`config.mk`:
```
export PLATFORM = asap7
export DESIGN_NAME = tlp_tx_arb
export DESIGN_NICKNAME = d
export VERILOG_FILES = /design/src/rtl/tlp_tx_arb.sv
export SDC_FILE = /design/constraint.sdc
export NUM_CORES = 1
export LEC_CHECK = 0
export ABC_AREA = 1
export BUFFER_PORTS_ARGS = -buffer_cell BUFx2_ASAP7_75t_R
export CORE_MARGIN = 2
export CORE_UTILIZATION = 35
export CORNER = TC
export DETAILED_ROUTE_END_ITERATION = 16
export PLACE_DENSITY = 0.82
export SLEW_MARGIN = 20
export SYNTH_ARGS = -nofsm -noshare
export SYNTH_HDL_FRONTEND = slang
export SYNTH_SLANG_ARGS = --single-unit
```
`constraint.sdc`:
```
# times in ps, capacitances in fF
create_clock -name clk -period 250 [get_ports clk]
set_input_delay 37.5 -clock clk [delete_from_list [all_inputs] [get_ports clk]]
set_output_delay 37.5 -clock clk [all_outputs]
set_load 3 [all_outputs]
```
`src/rtl/tlp_tx_arb.sv`:
```
// Round-robin TLP arbiter merging write and read request paths onto one link,
// gated by a saturating posted/non-posted header credit counter.
module tlp_tx_arb #(
  parameter int DATA_W      = 32,
  parameter int CREDIT_W    = 3,
  parameter int CREDIT_INIT = 4
) (
  input  logic                clk,
  input  logic                rst_n,
  input  logic [DATA_W-1:0]   wr_data_i,
  input  logic                wr_valid_i,
  input  logic                wr_last_i,
  output logic                wr_ready_o,
  input  logic [DATA_W-1:0]   rd_data_i,
  input  logic                rd_valid_i,
  input  logic                rd_last_i,
  output logic                rd_ready_o,
  output logic [DATA_W-1:0]   tlp_data_o,
  output logic                tlp_valid_o,
  output logic                tlp_last_o,
  input  logic                tlp_ready_i,
  input  logic                credit_ret_i,
  output logic [CREDIT_W-1:0] credit_o,
  output logic [1:0]          grant_o,
  output logic                credit_err_o
);

  typedef enum logic [1:0] {
    IDLE   = 2'd0,
    GNT_WR = 2'd1,
    GNT_RD = 2'd2
  } state_e;

  localparam logic [CREDIT_W-1:0] CMAX = CREDIT_W'(CREDIT_INIT);
  localparam logic [CREDIT_W-1:0] ONE  = CREDIT_W'(1);

  state_e              state_q, state_d;
  logic                last_rd_q, last_rd_d;
  logic [CREDIT_W-1:0] credit_q, credit_d;
  logic                err_q, err_d;
  logic                take;
  logic                pick_wr;

  always_ff @(posedge clk or negedge rst_n) begin
    if (!rst_n) begin
      state_q   <= IDLE;
      last_rd_q <= 1'b1;
      credit_q  <= CMAX;
      err_q     <= 1'b0;
    end else begin
      state_q   <= state_d;
      last_rd_q <= last_rd_d;
      credit_q  <= credit_d;
      err_q     <= err_d;
    end
  end

  // Write wins unless read is also waiting and write was served last.
  assign pick_wr = wr_valid_i & (~rd_valid_i | last_rd_q);

  always_comb begin
    state_d     = state_q;
    last_rd_d   = last_rd_q;
    take        = 1'b0;
    tlp_data_o  = '0;
    tlp_valid_o = 1'b0;
    tlp_last_o  = 1'b0;
    wr_ready_o  = 1'b0;
    rd_ready_o  = 1'b0;
    grant_o     = 2'b00;
    case (state_q)
      IDLE: begin
        if ((credit_q != '0) && (wr_valid_i || rd_valid_i)) begin
          take      = 1'b1;
          state_d   = pick_wr ? GNT_WR : GNT_RD;
          last_rd_d = ~pick_wr;
        end
      end
      GNT_WR: begin
        grant_o     = 2'b01;
        tlp_data_o  = wr_data_i;
        tlp_valid_o = wr_valid_i;
        tlp_last_o  = wr_last_i;
        wr_ready_o  = tlp_ready_i;
        if (wr_valid_i && wr_last_i && tlp_ready_i) begin
          state_d = IDLE;
        end
      end
      GNT_RD: begin
        grant_o     = 2'b10;
        tlp_data_o  = rd_data_i;
        tlp_valid_o = rd_valid_i;
        tlp_last_o  = rd_last_i;
        rd_ready_o  = tlp_ready_i;
        if (rd_valid_i && rd_last_i && tlp_ready_i) begin
          state_d = IDLE;
        end
      end
      default: state_d = IDLE;
    endcase
  end

  // A return into a full counter is dropped and flagged.
  always_comb begin
    credit_d = credit_q;
    err_d    = err_q;
    case ({take, credit_ret_i})
      2'b10: credit_d = credit_q - ONE;
      2'b01: begin
        if (credit_q == CMAX) begin
          err_d = 1'b1;
        end else begin
          credit_d = credit_q + ONE;
        end
      end
      default: credit_d = credit_q;
    endcase
  end

  assign credit_o     = credit_q;
  assign credit_err_o = err_q;

endmodule

```
# Yosys cells after proc, flatten, opt, wreduce, memory -nomap -nowiden
# Index checks and enable logic that the tools add are counted.
[word_totals]
reg_bits = 7
in_bits = 72
out_inout_bits = 42
elab_cells = 47
[op_classes]
addsub = 2
eq_ne = 9
mux = 15
bitwise = 4
reduce_logical = 13
[ops]
columns = ["operator", "count"]
rows = [
  ["case mux 32 bit (2 select lines)", 1],
  ["2-to-1 mux 2 bit", 4],
  ["inequality test 2 bit (second input constant)", 4],
  ["case mux 2 bit (3 select lines)", 1],
  ["case mux 3 bit (2 select lines)", 1],
  ["AND reduction 2 bit", 3],
  ["logical AND 1 bit", 5],
  ["equality test 2 x 1 -> 1 bit (second input constant)", 2],
  ["equality test 2 bit (second input constant)", 2],
  ["2-to-1 mux 1 bit", 4],
  ["case mux 1 bit (2 select lines)", 2],
  ["case mux 2 bit (2 select lines)", 1],
  ["adder 3 x 1 -> 3 bit (second input constant)", 1],
  ["equality test 3 bit (second input constant)", 1],
  ["2-to-1 mux 3 bit", 1],
  ["AND reduction 3 bit", 1],
  ["nonzero test 3 bit", 1],
  ["subtractor 3 x 1 -> 3 bit (second input constant)", 1],
  ["zero test 2 bit", 1],
  ["NOT 1 bit", 2],
  ["nonzero test 2 bit", 1],
  ["AND 1 bit", 1],
  ["logical OR 1 bit", 1],
  ["OR 1 bit", 1],
]

# Depth between registers and ports, before layout
# Gate-level depths: netlist (run 1).
[depth]
word_depth = 7
mapped_depth = 7
ltp_nobuf = 7

# Worst setup path before layout (run 1)
# Ideal clock, no wire load.
[synth_timing]
kind = "register -> output"
startpoint = "register state_q[0]"
endpoint = "output port tlp_data_o[18]"
arrival_ps = 203.4
t_required_ps = 212.5
setup_slack_ps = 9.1
stages_incl_launch_ff = 5
n_path_buf = 1
cell_sequence = "DFFASRHQNx1 INVx1 NOR2x1 BUFx2 AO22x1"
[synth_via]
elab_chain_cells = 2
elab_cells_between_ends = 3
cone_classes = "2 x eq/ne; 1 x mux"
[synth_rtl]
columns = ["item", "line", "rtl"]
rows = [
  ["from (decl)", "37", "state_e state_q, state_d;"],
  ["from (signal assigned)", "51", "state_q <= state_d;"],
  ["equality test 2 bit or equality test 2 x 1 -> 1 bit (tied branches)", "71", "case (state_q)"],
  ["case mux 32 bit (2 select lines) *", "71", ""],
  ["to (decl)", "18", "output logic [DATA_W-1:0] tlp_data_o,"],
]
# Mark *: on every way between the ends. The rest lies on a longest branch, timed or not.

# Worst setup path after layout (run 1)
[layout_timing]
startpoint = "register state_q[0]"
endpoint = "output port tlp_data_o[11]"
# Same word-level chain as after synthesis.

==> metrics, run 1 <==
result of the run=finished with violations; violated checks=negative setup slack; Max clock buf depth=2; Synth-to-Final Area Change=95.24%; fraction of synthesized cell area taken by the top area cell type=0.3741; effective utilization at floorplan=0.3640; post-layout worst setup margin=-11.42 ps; time the final worst path needs with I/O delays and setup=approximately 260 ps; most common cell in the synthesized netlist=AO22x1_ASAP7_75t_R; endpoint kind of the worst setup timing path=primary output; total CTS buffers=3; worst skew pair latency=37 ps; gr usage total=0.06811; Top FF cell, synth=DFFASRHQNx1_ASAP7_75t_R; total leakage power=18.41 nW; M4 layer wire length in the routed design=129 um; TritonCTS clock tree=built; fraction of the mapped netlist area in adder cells=0; Synth Warn #=1; First DRT Iteration DRCs=3; wl on M2=between 200 and 250 um; H-tree lvl count=1; detailed-route wire length=slightly above 600 um; post-synth design cell area=about 12 sq um; quantity of I/O buffers inserted on ports=about 110; post-DR wirelength/cell=~2.3 um; pin count of the biggest net entering global routing=36; Period Utilization, post-route=1.046; routability congestion estimate from global placement=0.5410; achievable clock frequency=around 3800 MHz; largest family of logic cells by synthesized area=compound AO/OA/AOI/OAI gates; Vias=1,641; category of the critical setup timing path=flop to primary output; Synth Area per Inst=between 0.1 and 0.15 sq um; number of hold violations in the final report=0; max capacitance violation total=0; Site Rows=21; worst slack, placed=about 11 ps; number of detailed-routing iterations run before antenna repair=3; number of diodes added for antenna fixing=0; post-DP HPWL=about 520 um; Relative slew margins=0.8398; number of nets at the end of the flow=~300; setup repair after global routing missed its margin=true; clock input transition at the sequential cells of the worst setup and hold paths=15 ps; simple-gate share of the synthesized area=0.1956; Filler Cell Count=roughly 210; TritonCTS sink count=7; register area share after synthesis=0.2225; hold crit path type=input pin to async pin; layout cell share with drive strength beyond 1=0.6316; width of the chip=about 9.8 um; synthesized-area fraction occupied by ao, oa, aoi and oai cells=0.4682; instance count of the mapped netlist=96; setup TNS=-350.0 ps; pins over their slew limit=0; category of the worst setup path launch point=flop; fraction of synthesis flops using an asynchronous set or reset pin=1.000; first-pass GRT wire length=roughly 830 um; via/cell ratio=6.078; Die Y-Extent=~10 um; critical path arrival=about 220 ps; required time at the endpoint of the critical path=roughly 210 ps; post-synth top area cell=AO22x1_ASAP7_75t_R; clk root buf=BUFx2_ASAP7_75t_R; most frequent cells after synthesis=34 x AO22x1_ASAP7_75t_R, 11 x INVx1_ASAP7_75t_R, 8 x NAND2x1_ASAP7_75t_R; worst-path fanout max=14; DRC Markers=0; worst clock skew on the final layout=roughly 1.9 ps; I/O Pins=114; number of storage elements in the synthesis netlist=7; VDD IR max=between 10 and 15 mV; global route overflow=0; placeable core region=32.76 sq um; Worst Max-Slew Pin Slew=roughly 51 ps; leading post-synthesis cells by cell area=AO22x1_ASAP7_75t_R 37%, DFFASRHQNx1_ASAP7_75t_R 22%, NAND2x1_ASAP7_75t_R 5.9%, NOR2x1_ASAP7_75t_R 5.1%, INVx1_ASAP7_75t_R 4.0%; number of distinct library cells after synthesis=22; full die area=between 90 and 100 sq um; length of routed M3 wiring=214 um; via count of the first global-routing pass=about 1,400; number of nets still failing antenna checks after routing=0; setup violators final=37; synthesized-area fraction occupied by xor and xnor cells=0.02812; Power per Cell Area=26,390 nW/um^2
[cell usage in the layout (no fill, tap or decap), types with 5 or more instances in the layout]
cell type,n
AO22x1_ASAP7_75t_R,34
BUFx2_ASAP7_75t_R,118
BUFx3_ASAP7_75t_R,8
BUFx6f_ASAP7_75t_R,6
DFFASRHQNx1_ASAP7_75t_R,7
INVx1_ASAP7_75t_R,10
NAND2x1_ASAP7_75t_R,8
NOR2x1_ASAP7_75t_R,5
TIEHIx1_ASAP7_75t_R,7
[critical path, cell delays in order, from the launching register on]
cell and delay (ps):
DFFASRHQNx1_ASAP7_75t_R 64, INVx1_ASAP7_75t_R 25, NOR2x2_ASAP7_75t_R 20, BUFx6f_ASAP7_75t_R 25, AO22x1_ASAP7_75t_R 28, BUFx2_ASAP7_75t_R 24
[stage by stage]
| step | hold slack, ps | total power, mW | std cells | area [sq um] | util |
|---|---|---|---|---|---|
| floorplan | 10.83 | 0.3779 | 102 | 12.19 | - |
| global placement | 36.92 | 0.5408 | 258 | 21.88 | 0.6680 |
| detailed placement | 37.25 | 0.5434 | 258 | 21.88 | 0.6680 |
| CTS | 11.16 | 0.5732 | 263 | 22.28 | 0.6800 |
| global route | 8.683 | 0.6395 | 270 | 23.28 | 0.7107 |
| finish | 11.68 | 0.6145 | 270 | 23.28 | 0.7107 |
[timing repair]
item,4_1_cts,5_1_grt
endpoints found under the setup margin,34,35
pin swaps,0,2
setup buffers,0,2
endpoints found under the hold margin,7,0
hold buffers,1,0
gates cloned,0,5
gates resized for setup,1,16
[sequential cells by signal, indices dropped and copies added, names as in the netlist]
register	cells
state_q	2
last_rd_q	1
credit_err_o	1
credit_o	3
[where the power goes]
group | internal (mW) | switching, mW
logic | 0.241 | 0.273
clock network | 0.0161 | 0.0120
registers | 0.0576 | 0.0141
[final timing paths]
check / depth (start not counted) / slack [ps] / end / start
min in group clk: 4 / 43 / credit_o[1] / credit_ret_i
max in group asynchronous: 2 / 209 / last_rd_q / rst_n
worst max-delay path: 5 / -11 / tlp_data_o[11] / state_q[0]
worst min register to register: 2 / 67 / credit_err_o / credit_err_o
worst min-delay path: 2 / 12 / credit_err_o / rst_n
worst max register to register: 9 / -4 / credit_o[1] / state_q[0]
[final cells by class]
| cell class | count | area, sq um | share of cell area |
|---|---|---|---|
| well taps | 42 | 1.225 | 0.05260 |
| clock buffers | 4 | 0.2916 | 0.01252 |
| flip-flops and latches | 7 | 2.654 | 0.1140 |
| repair buffers | 128 | 9.885 | 0.4245 |
| inverters | 12 | 0.5540 | 0.02379 |
| tie cells | 7 | 0.3062 | 0.01315 |
| multi-input cells | 70 | 8.369 | 0.3594 |
[layer usage]
layer	vias up	part of all wire	GRT usage
M4	57	0.21	0.05941
M1	611	-	-
M6	0	0	0
M3	179	0.35	0.1016
M5	0	0.094	0.04364
M7	-	0	0
M2	794	0.34	0.1384
[cells by family after synthesis]
| group | Yosys count |
|---|---|
| AO/OA/AOI/OAI | 44 |
| XOR/XNOR | 2 |
| buffers and inverters | 18 |
| flip-flops | 7 |
| other | 1 |
| AND/OR/NAND/NOR | 24 |
(Power assumes the default switching activity.)
==> run 2: changes to the inputs <==
CORE_MARGIN = 1   (was 2)
HOLD_SLACK_MARGIN = 5.0   (was not set)
PLACE_DENSITY = not set   (was 0.82)
PLACE_DENSITY_LB_ADDON = 0.05   (was not set)
==> run 2 against run 1 <==
The run still ends with negative setup slack unresolved. Total power grew 4.0%. Clock skew grew 0.19 ps. Core utilization grew 1.5 points. Clock-buffer cell count is the same. Routed wire length shrank 22%. Die area shrank 37%. Sequential power is essentially flat. Final cell count grew 0.37%. Cell area grew 2.1%. First-iteration DRC count grew to 10 times the previous value. Critical path type unchanged.
==> metrics, run 2 (same netlist as run 1, synthesis figures left out) <==
Vias=1,546 (-5.8%); setup repair after global routing missed its margin=true; cell repeated most along the worst path=BUFx3_ASAP7_75t_R; via/cell ratio=5.705 (-6.1%); Relative slew margins=0.8272 (-0.01261); Max clock buf depth=2 (unchanged); max capacitance violation total=0 (unchanged); clock input transition at the sequential cells of the worst setup and hold paths=15 ps (about the same); M4 layer wire length in the routed design=57 um (-56%); total CTS buffers=3 (unchanged); Die Y-Extent=7.837 um (-20%); DRC Markers=0 (unchanged); number of nets at the end of the flow=302 (+0.33%); worst slack, placed=-3.843 ps (-14.52 ps); First DRT Iteration DRCs=30 (+27); largest stage delay on the critical path=64 ps (about the same); placeable core region=32.76 sq um (unchanged); number of diodes added for antenna fixing=0 (unchanged); Final Util=0.7259 (+0.01513); gr usage total=0.09260 (+0.02449); H-tree lvl count=1 (unchanged); width of the chip=7.837 um (-20%); pins over their slew limit=0 (unchanged); top library cells by usage in the layout, fill and taps aside=92 x BUFx2_ASAP7_75t_R, 36 x BUFx3_ASAP7_75t_R, 33 x AO22x1_ASAP7_75t_R; worst reg2reg path depth=8 (-1); commonest non-fill, non-tap cell in the layout=BUFx2_ASAP7_75t_R; violated checks=negative setup slack; number of detailed-routing iterations run before antenna repair=2 (-1); effective utilization at floorplan=0.3640 (unchanged); full die area=61.42 sq um (-37%); hold crit path type=input pin to async pin; setup TNS=-206.7 ps (+143.3 ps); Period Utilization, post-route=1.034 (-0.01210); pin count of the biggest net entering global routing=17 (-53%); time the final worst path needs with I/O delays and setup=258.4 ps (-3.026 ps); sequential standard cell area=2.654 sq um (unchanged); length of routed M3 wiring=215 um (+0.47%); category of the worst setup path launch point=flop; Synth-to-Final Area Change=99.40%; TritonCTS sink count=7 (unchanged); number of hold violations in the final report=0 (unchanged); required time at the endpoint of the critical path=213 ps (about the same); slowest stage cell, crit path=DFFASRHQNx1_ASAP7_75t_R; routability congestion estimate from global placement=0.5296 (-2.1%); post-layout worst setup margin=-8.389 ps (+3.026 ps); total leakage power=19.67 nW (+6.8%); post-DP HPWL=391.8 um (-25%); Worst Max-Slew Pin Slew=55.30 ps (+4.035 ps); number of flip-flops in the largest register=3 (unchanged); TritonCTS clock tree=built; post-DR wirelength/cell=1.742 um (-23%); depth of the critical timing path with buffers and inverters included=5 (unchanged); worst clock skew on the final layout=2.077 ps (+0.1932 ps); global route overflow=0 (unchanged); worst-path fanout max=13 (-1); result of the run=finished with violations; I/O Pins=114 (unchanged); endpoint kind of the worst setup timing path=primary output; worst skew pair latency=37 ps (about the same); cell-by-cell trace of the critical path=BUFx3 > NOR2x2 > BUFx6f > AO22x1 > BUFx3; detailed-route wire length=472 um (-22%); achievable clock frequency=3870 MHz (+1.2%); first-pass GRT wire length=722 um (-13%); critical path arrival=221 ps (-3 ps); Filler Cell Count=194 (-5.4%); clk root buf=BUFx2_ASAP7_75t_R; category of the critical setup timing path=flop to primary output; multi-input combinational cell area=8.442 sq um (+0.87%); largest delay contributor family on the critical path=buffers and inverters; number of nets still failing antenna checks after routing=0 (unchanged); layout cell share with drive strength beyond 1=0.6463 (+0.01471); Site Rows=21 (unchanged); quantity of I/O buffers inserted on ports=113 (unchanged); setup violators final=37 (unchanged); via count of the first global-routing pass=1,611 (+17%); wl on M2=153 um (-26%); number of buffers and inverters on the critical path=3 (unchanged); Power per Cell Area=26,880 nW/um^2 (+1.9%); VDD IR max=14.81 mV (+3.8%)
[run 2: cell types whose count changed in the layout (fill, tap and decap cells not counted)]
cell	delta
BUFx3_ASAP7_75t_R	+28
BUFx2_ASAP7_75t_R	-26
AO22x1_ASAP7_75t_R	-1
AO22x2_ASAP7_75t_R	+1
BUFx6f_ASAP7_75t_R	-1
INVx1_ASAP7_75t_R	-1
INVx2_ASAP7_75t_R	+1
NAND2x1_ASAP7_75t_R	-1
NAND2x2_ASAP7_75t_R	+1
[run 2: where the power goes]
| part | leakage (nW) | internal [mW] | total [mW] | switching, mW |
|---|---|---|---|---|
| Combinational | 18.2 | 0.266 | 0.540 | 0.273 |
| Clock | 0.273 | 0.0161 | 0.0283 | 0.0122 |
| Sequential | 1.23 | 0.0576 | 0.0714 | 0.0138 |
| Total | 19.7 | 0.340 | 0.639 | 0.299 |
[run 2: area by class of cell]
| type | count | area share |
|---|---|---|
| Clock buffer | 4 | 0.01226 |
| Inverter | 12 | 0.02391 |
| Multi-Input combinational cell | 70 | 0.3550 |
| Sequential cell | 7 | 0.1116 |
| Tap cell | 42 | 0.05150 |
| Tie cell | 7 | 0.01288 |
| Timing Repair Buffer | 129 | 0.4329 |
[run 2: worst register-to-register path, stage delays in order, from the launching register on]
cell                     delay (ps)
DFFASRHQNx1_ASAP7_75t_R          66
BUFx3_ASAP7_75t_R                29
BUFx3_ASAP7_75t_R                22
NAND2x2_ASAP7_75t_R              12
NOR2x2_ASAP7_75t_R               18
NAND2x2_ASAP7_75t_R              16
NOR2x1_ASAP7_75t_R               15
AOI21x1_ASAP7_75t_R              31
XOR2x1_ASAP7_75t_R               29
[run 2: through the flow]
stage	hold slack [ps]	cell area (sq um)	total power, mW	std cells
2_1_floorplan	10.83	12.19	0.3779	102
3_3_place_gp	36.98	21.74	0.5252	257
3_5_place_dp	37.61	21.74	0.5294	257
4_1_cts	11.60	23.59	0.6325	270
5_1_grt	9.655	23.78	0.6616	271
6_report	10.89	23.78	0.6393	271
[run 2: repair_timing]
action,CTS,global route
pin swaps,2,1
setup buffers,4,1
setup endpoints to repair,36,37
hold buffers,1,0
gates resized for setup,38,4
gates cloned,4,0
hold endpoints to repair,7,0
[run 2: per-layer routing]
metal / part of all wire / global-route usage
M7: 0 / 0
M3: 0.46 / 0.1910
M6: 0 / 0
M2: 0.32 / 0.1746
M4: 0.12 / 0.04236
M5: 0.10 / 0.04611
[run 2: path summary, 6_finish.rpt]
path,start,endpoint,slack [ps]
max in group asynchronous,rst_n,last_rd_q,208
hold reg to reg,credit_err_o,credit_err_o,67
min in group clk,credit_ret_i,credit_o[1],45
setup / recovery,state_q[0],tlp_data_o[20],-8
hold / removal,rst_n,credit_err_o,11
setup reg to reg,state_q[0],credit_o[0],-4
==> run 3: changes to the inputs <==
BUFFER_PORTS_ARGS = not set   (was -buffer_cell BUFx2_ASAP7_75t_R)
CORE_UTILIZATION = 61   (was 35)
DONT_BUFFER_PORTS = 1   (was not set)
==> run 3 against run 2 <==
Via count is 28% lower. Critical path type unchanged. First-iteration DRC count is 10% lower. Routed wire length is 24% lower. Combinational power is 22% lower. Clock skew is 0.46 ps higher. Critical path depth is 1 lower. The run still ends with negative setup slack unresolved.
==> metrics, run 3 (same netlist as run 1, synthesis figures left out) <==
required time at the endpoint of the critical path=213 ps (about the same); reg-to-reg slack, setup=4 ps (+8 ps); wl on M2=101 um (-34%); commonest non-fill, non-tap cell in the layout=AO22x2_ASAP7_75t_R; total CTS buffers=3 (unchanged); Vias=1,117 (-28%); routability congestion estimate from global placement=0.5238 (-1.1%); number of diodes added for antenna fixing=0 (unchanged); Worst Max-Slew Pin Slew=54.01 ps (-1.294 ps); Site Rows=16 (-24%); via count of the first global-routing pass=1,066 (-34%); hold crit path type=input pin to async pin; H-tree lvl count=1 (unchanged); worst clock skew on the final layout=2.534 ps (+0.4566 ps); number of flip-flops in the largest register=3 (unchanged); Synth-to-Final Area Change=28.49%; critical path arrival=216 ps (-5 ps); clk root buf=BUFx2_ASAP7_75t_R; effective utilization at floorplan=0.6311 (+0.2671); category of the worst setup path launch point=flop; pins over their slew limit=0 (unchanged); quantity of I/O buffers inserted on ports=0 (-100%); Relative slew margins=0.8312 (+0.004044); DRC Markers=0 (unchanged); time the final worst path needs with I/O delays and setup=253.4 ps (-5.013 ps); Die Y-Extent=6.421 um (-18%); First DRT Iteration DRCs=27 (-10%); worst-path fanout max=18 (+5); number of nets at the end of the flow=189 (-37%); worst slack on hold paths=10.86 ps (-0.02560 ps); M3 capacity usage during global routing=0.1674 (-0.02352); post-DP HPWL=304.3 um (-22%); post-DR wirelength/cell=2.439 um (+40%); number of hold violations in the final report=0 (unchanged); setup violators final=25 (-32%); number of detailed-routing iterations run before antenna repair=2 (unchanged); pin count of the biggest net entering global routing=36 (+19); top library cells by usage in the layout, fill and taps aside=34 x AO22x2_ASAP7_75t_R, 10 x INVx1_ASAP7_75t_R, 9 x BUFx3_ASAP7_75t_R; length of routed M3 wiring=142 um (-34%); number of nets still failing antenna checks after routing=0 (unchanged); worst skew pair latency=38 ps (about the same); Max clock buf depth=2 (unchanged); global-route track usage on M2=0.1598 (-0.01481); width of the chip=6.421 um (-18%); placeable core region=18.90 sq um (-42%); Period Utilization, post-route=1.014 (-0.02005); I/O Pins=114 (unchanged); detailed-route wire length=361 um (-24%); setup TNS=-58.71 ps (+148.0 ps); M4 routing resource usage after global routing=0.06869 (+0.02633); layout cell share with drive strength beyond 1=0.5603 (-0.08594); post-layout worst setup margin=-3.376 ps (+5.013 ps); violated checks=negative setup slack; gr usage total=0.09648 (+0.003884); TritonCTS clock tree=built; VDD IR max=11.09 mV (-25%); global route overflow=0 (unchanged); total leakage power=11.75 nW (-40%); Power per Cell Area=34,250 nW/um^2 (+27%); result of the run=finished with violations; M4 layer wire length in the routed design=62 um (+8.8%); full die area=41.23 sq um (-33%); layer with the highest usage after global routing=M3; max capacitance violation total=0 (unchanged); endpoint kind of the worst setup timing path=primary output; setup repair after global routing missed its margin=true; clock input transition at the sequential cells of the worst setup and hold paths=16 ps (about the same); via/cell ratio=7.547 (+32%); category of the critical setup timing path=flop to primary output; achievable clock frequency=3947 MHz (+2.0%); first-pass GRT wire length=511 um (-29%); TritonCTS sink count=7 (unchanged)
run 3: cell count changes in the layout (fill, tap and decap cells not counted), sizes merged:
cell  change
BUF     -113
run 3: worst max-delay path: stages, from the launching register on:
cell	delay (ps)
DFFASRHQNx1_ASAP7_75t_R	74
INVx2_ASAP7_75t_R	21
NOR2x2_ASAP7_75t_R	22
BUFx12f_ASAP7_75t_R	26
AO22x2_ASAP7_75t_R	33
run 3: metal layers:
metal  up-vias  part of all wire
M1         386                 -
M2         514              0.28
M5           0              0.15
M3         152              0.39
M4          65              0.17
M7           -                 0
M6           0                 0
run 3: repair_timing:
action / in CTS / in global routing
hold buffers: 2 / 0
pin swaps: 1 / 17
cloned: 0 / 3
hold endpoints to repair: 7 / 0
setup buffers: 3 / 2
endpoints found under the setup margin: 35 / 37
resized for setup: 2 / 43
run 3: path summary, 6_finish.rpt:
kind,startpoint,endpoint,depth (start not counted)
max,state_q[1],tlp_data_o[22],4
min,rst_n,credit_o[0],2
max reg2reg,state_q[1],credit_o[2],8
min reg2reg,last_rd_q,last_rd_q,2
max in group asynchronous,rst_n,last_rd_q,2
min in group clk,credit_ret_i,credit_o[1],3
run 3: stage by stage:
| stage | cells | total power, mW | utilization | instance area, sq um | worst slack, ps |
|---|---|---|---|---|---|
| 2_1_floorplan | 102 | 0.3779 | - | 12.19 | 9.062 |
| 3_3_place_gp | 134 | 0.4111 | 0.7052 | 13.33 | 11.98 |
| 3_5_place_dp | 134 | 0.4145 | 0.7052 | 13.33 | 8.459 |
| 4_1_cts | 143 | 0.4570 | 0.7438 | 14.06 | -4.062 |
| 5_1_grt | 148 | 0.5424 | 0.8110 | 15.32 | -11.86 |
| 6_report | 148 | 0.5248 | 0.8110 | 15.32 | -3.376 |
run 3: cell type report:
type,instances,area [sq um]
Clock buffer,4,0.2916
Fill cell,84,3.572
Inverter,12,0.5540
Multi-Input combinational cell,70,8.806
Sequential cell,7,2.654
Tap cell,32,0.9331
Tie cell,7,0.3062
Timing Repair Buffer,16,1.779
run 3: where the power goes:
group	switching, mW	internal (mW)	total, mW
clock network	0.0127	0.0161	0.0288
registers	0.0149	0.0575	0.0725
logic	0.243	0.180	0.423
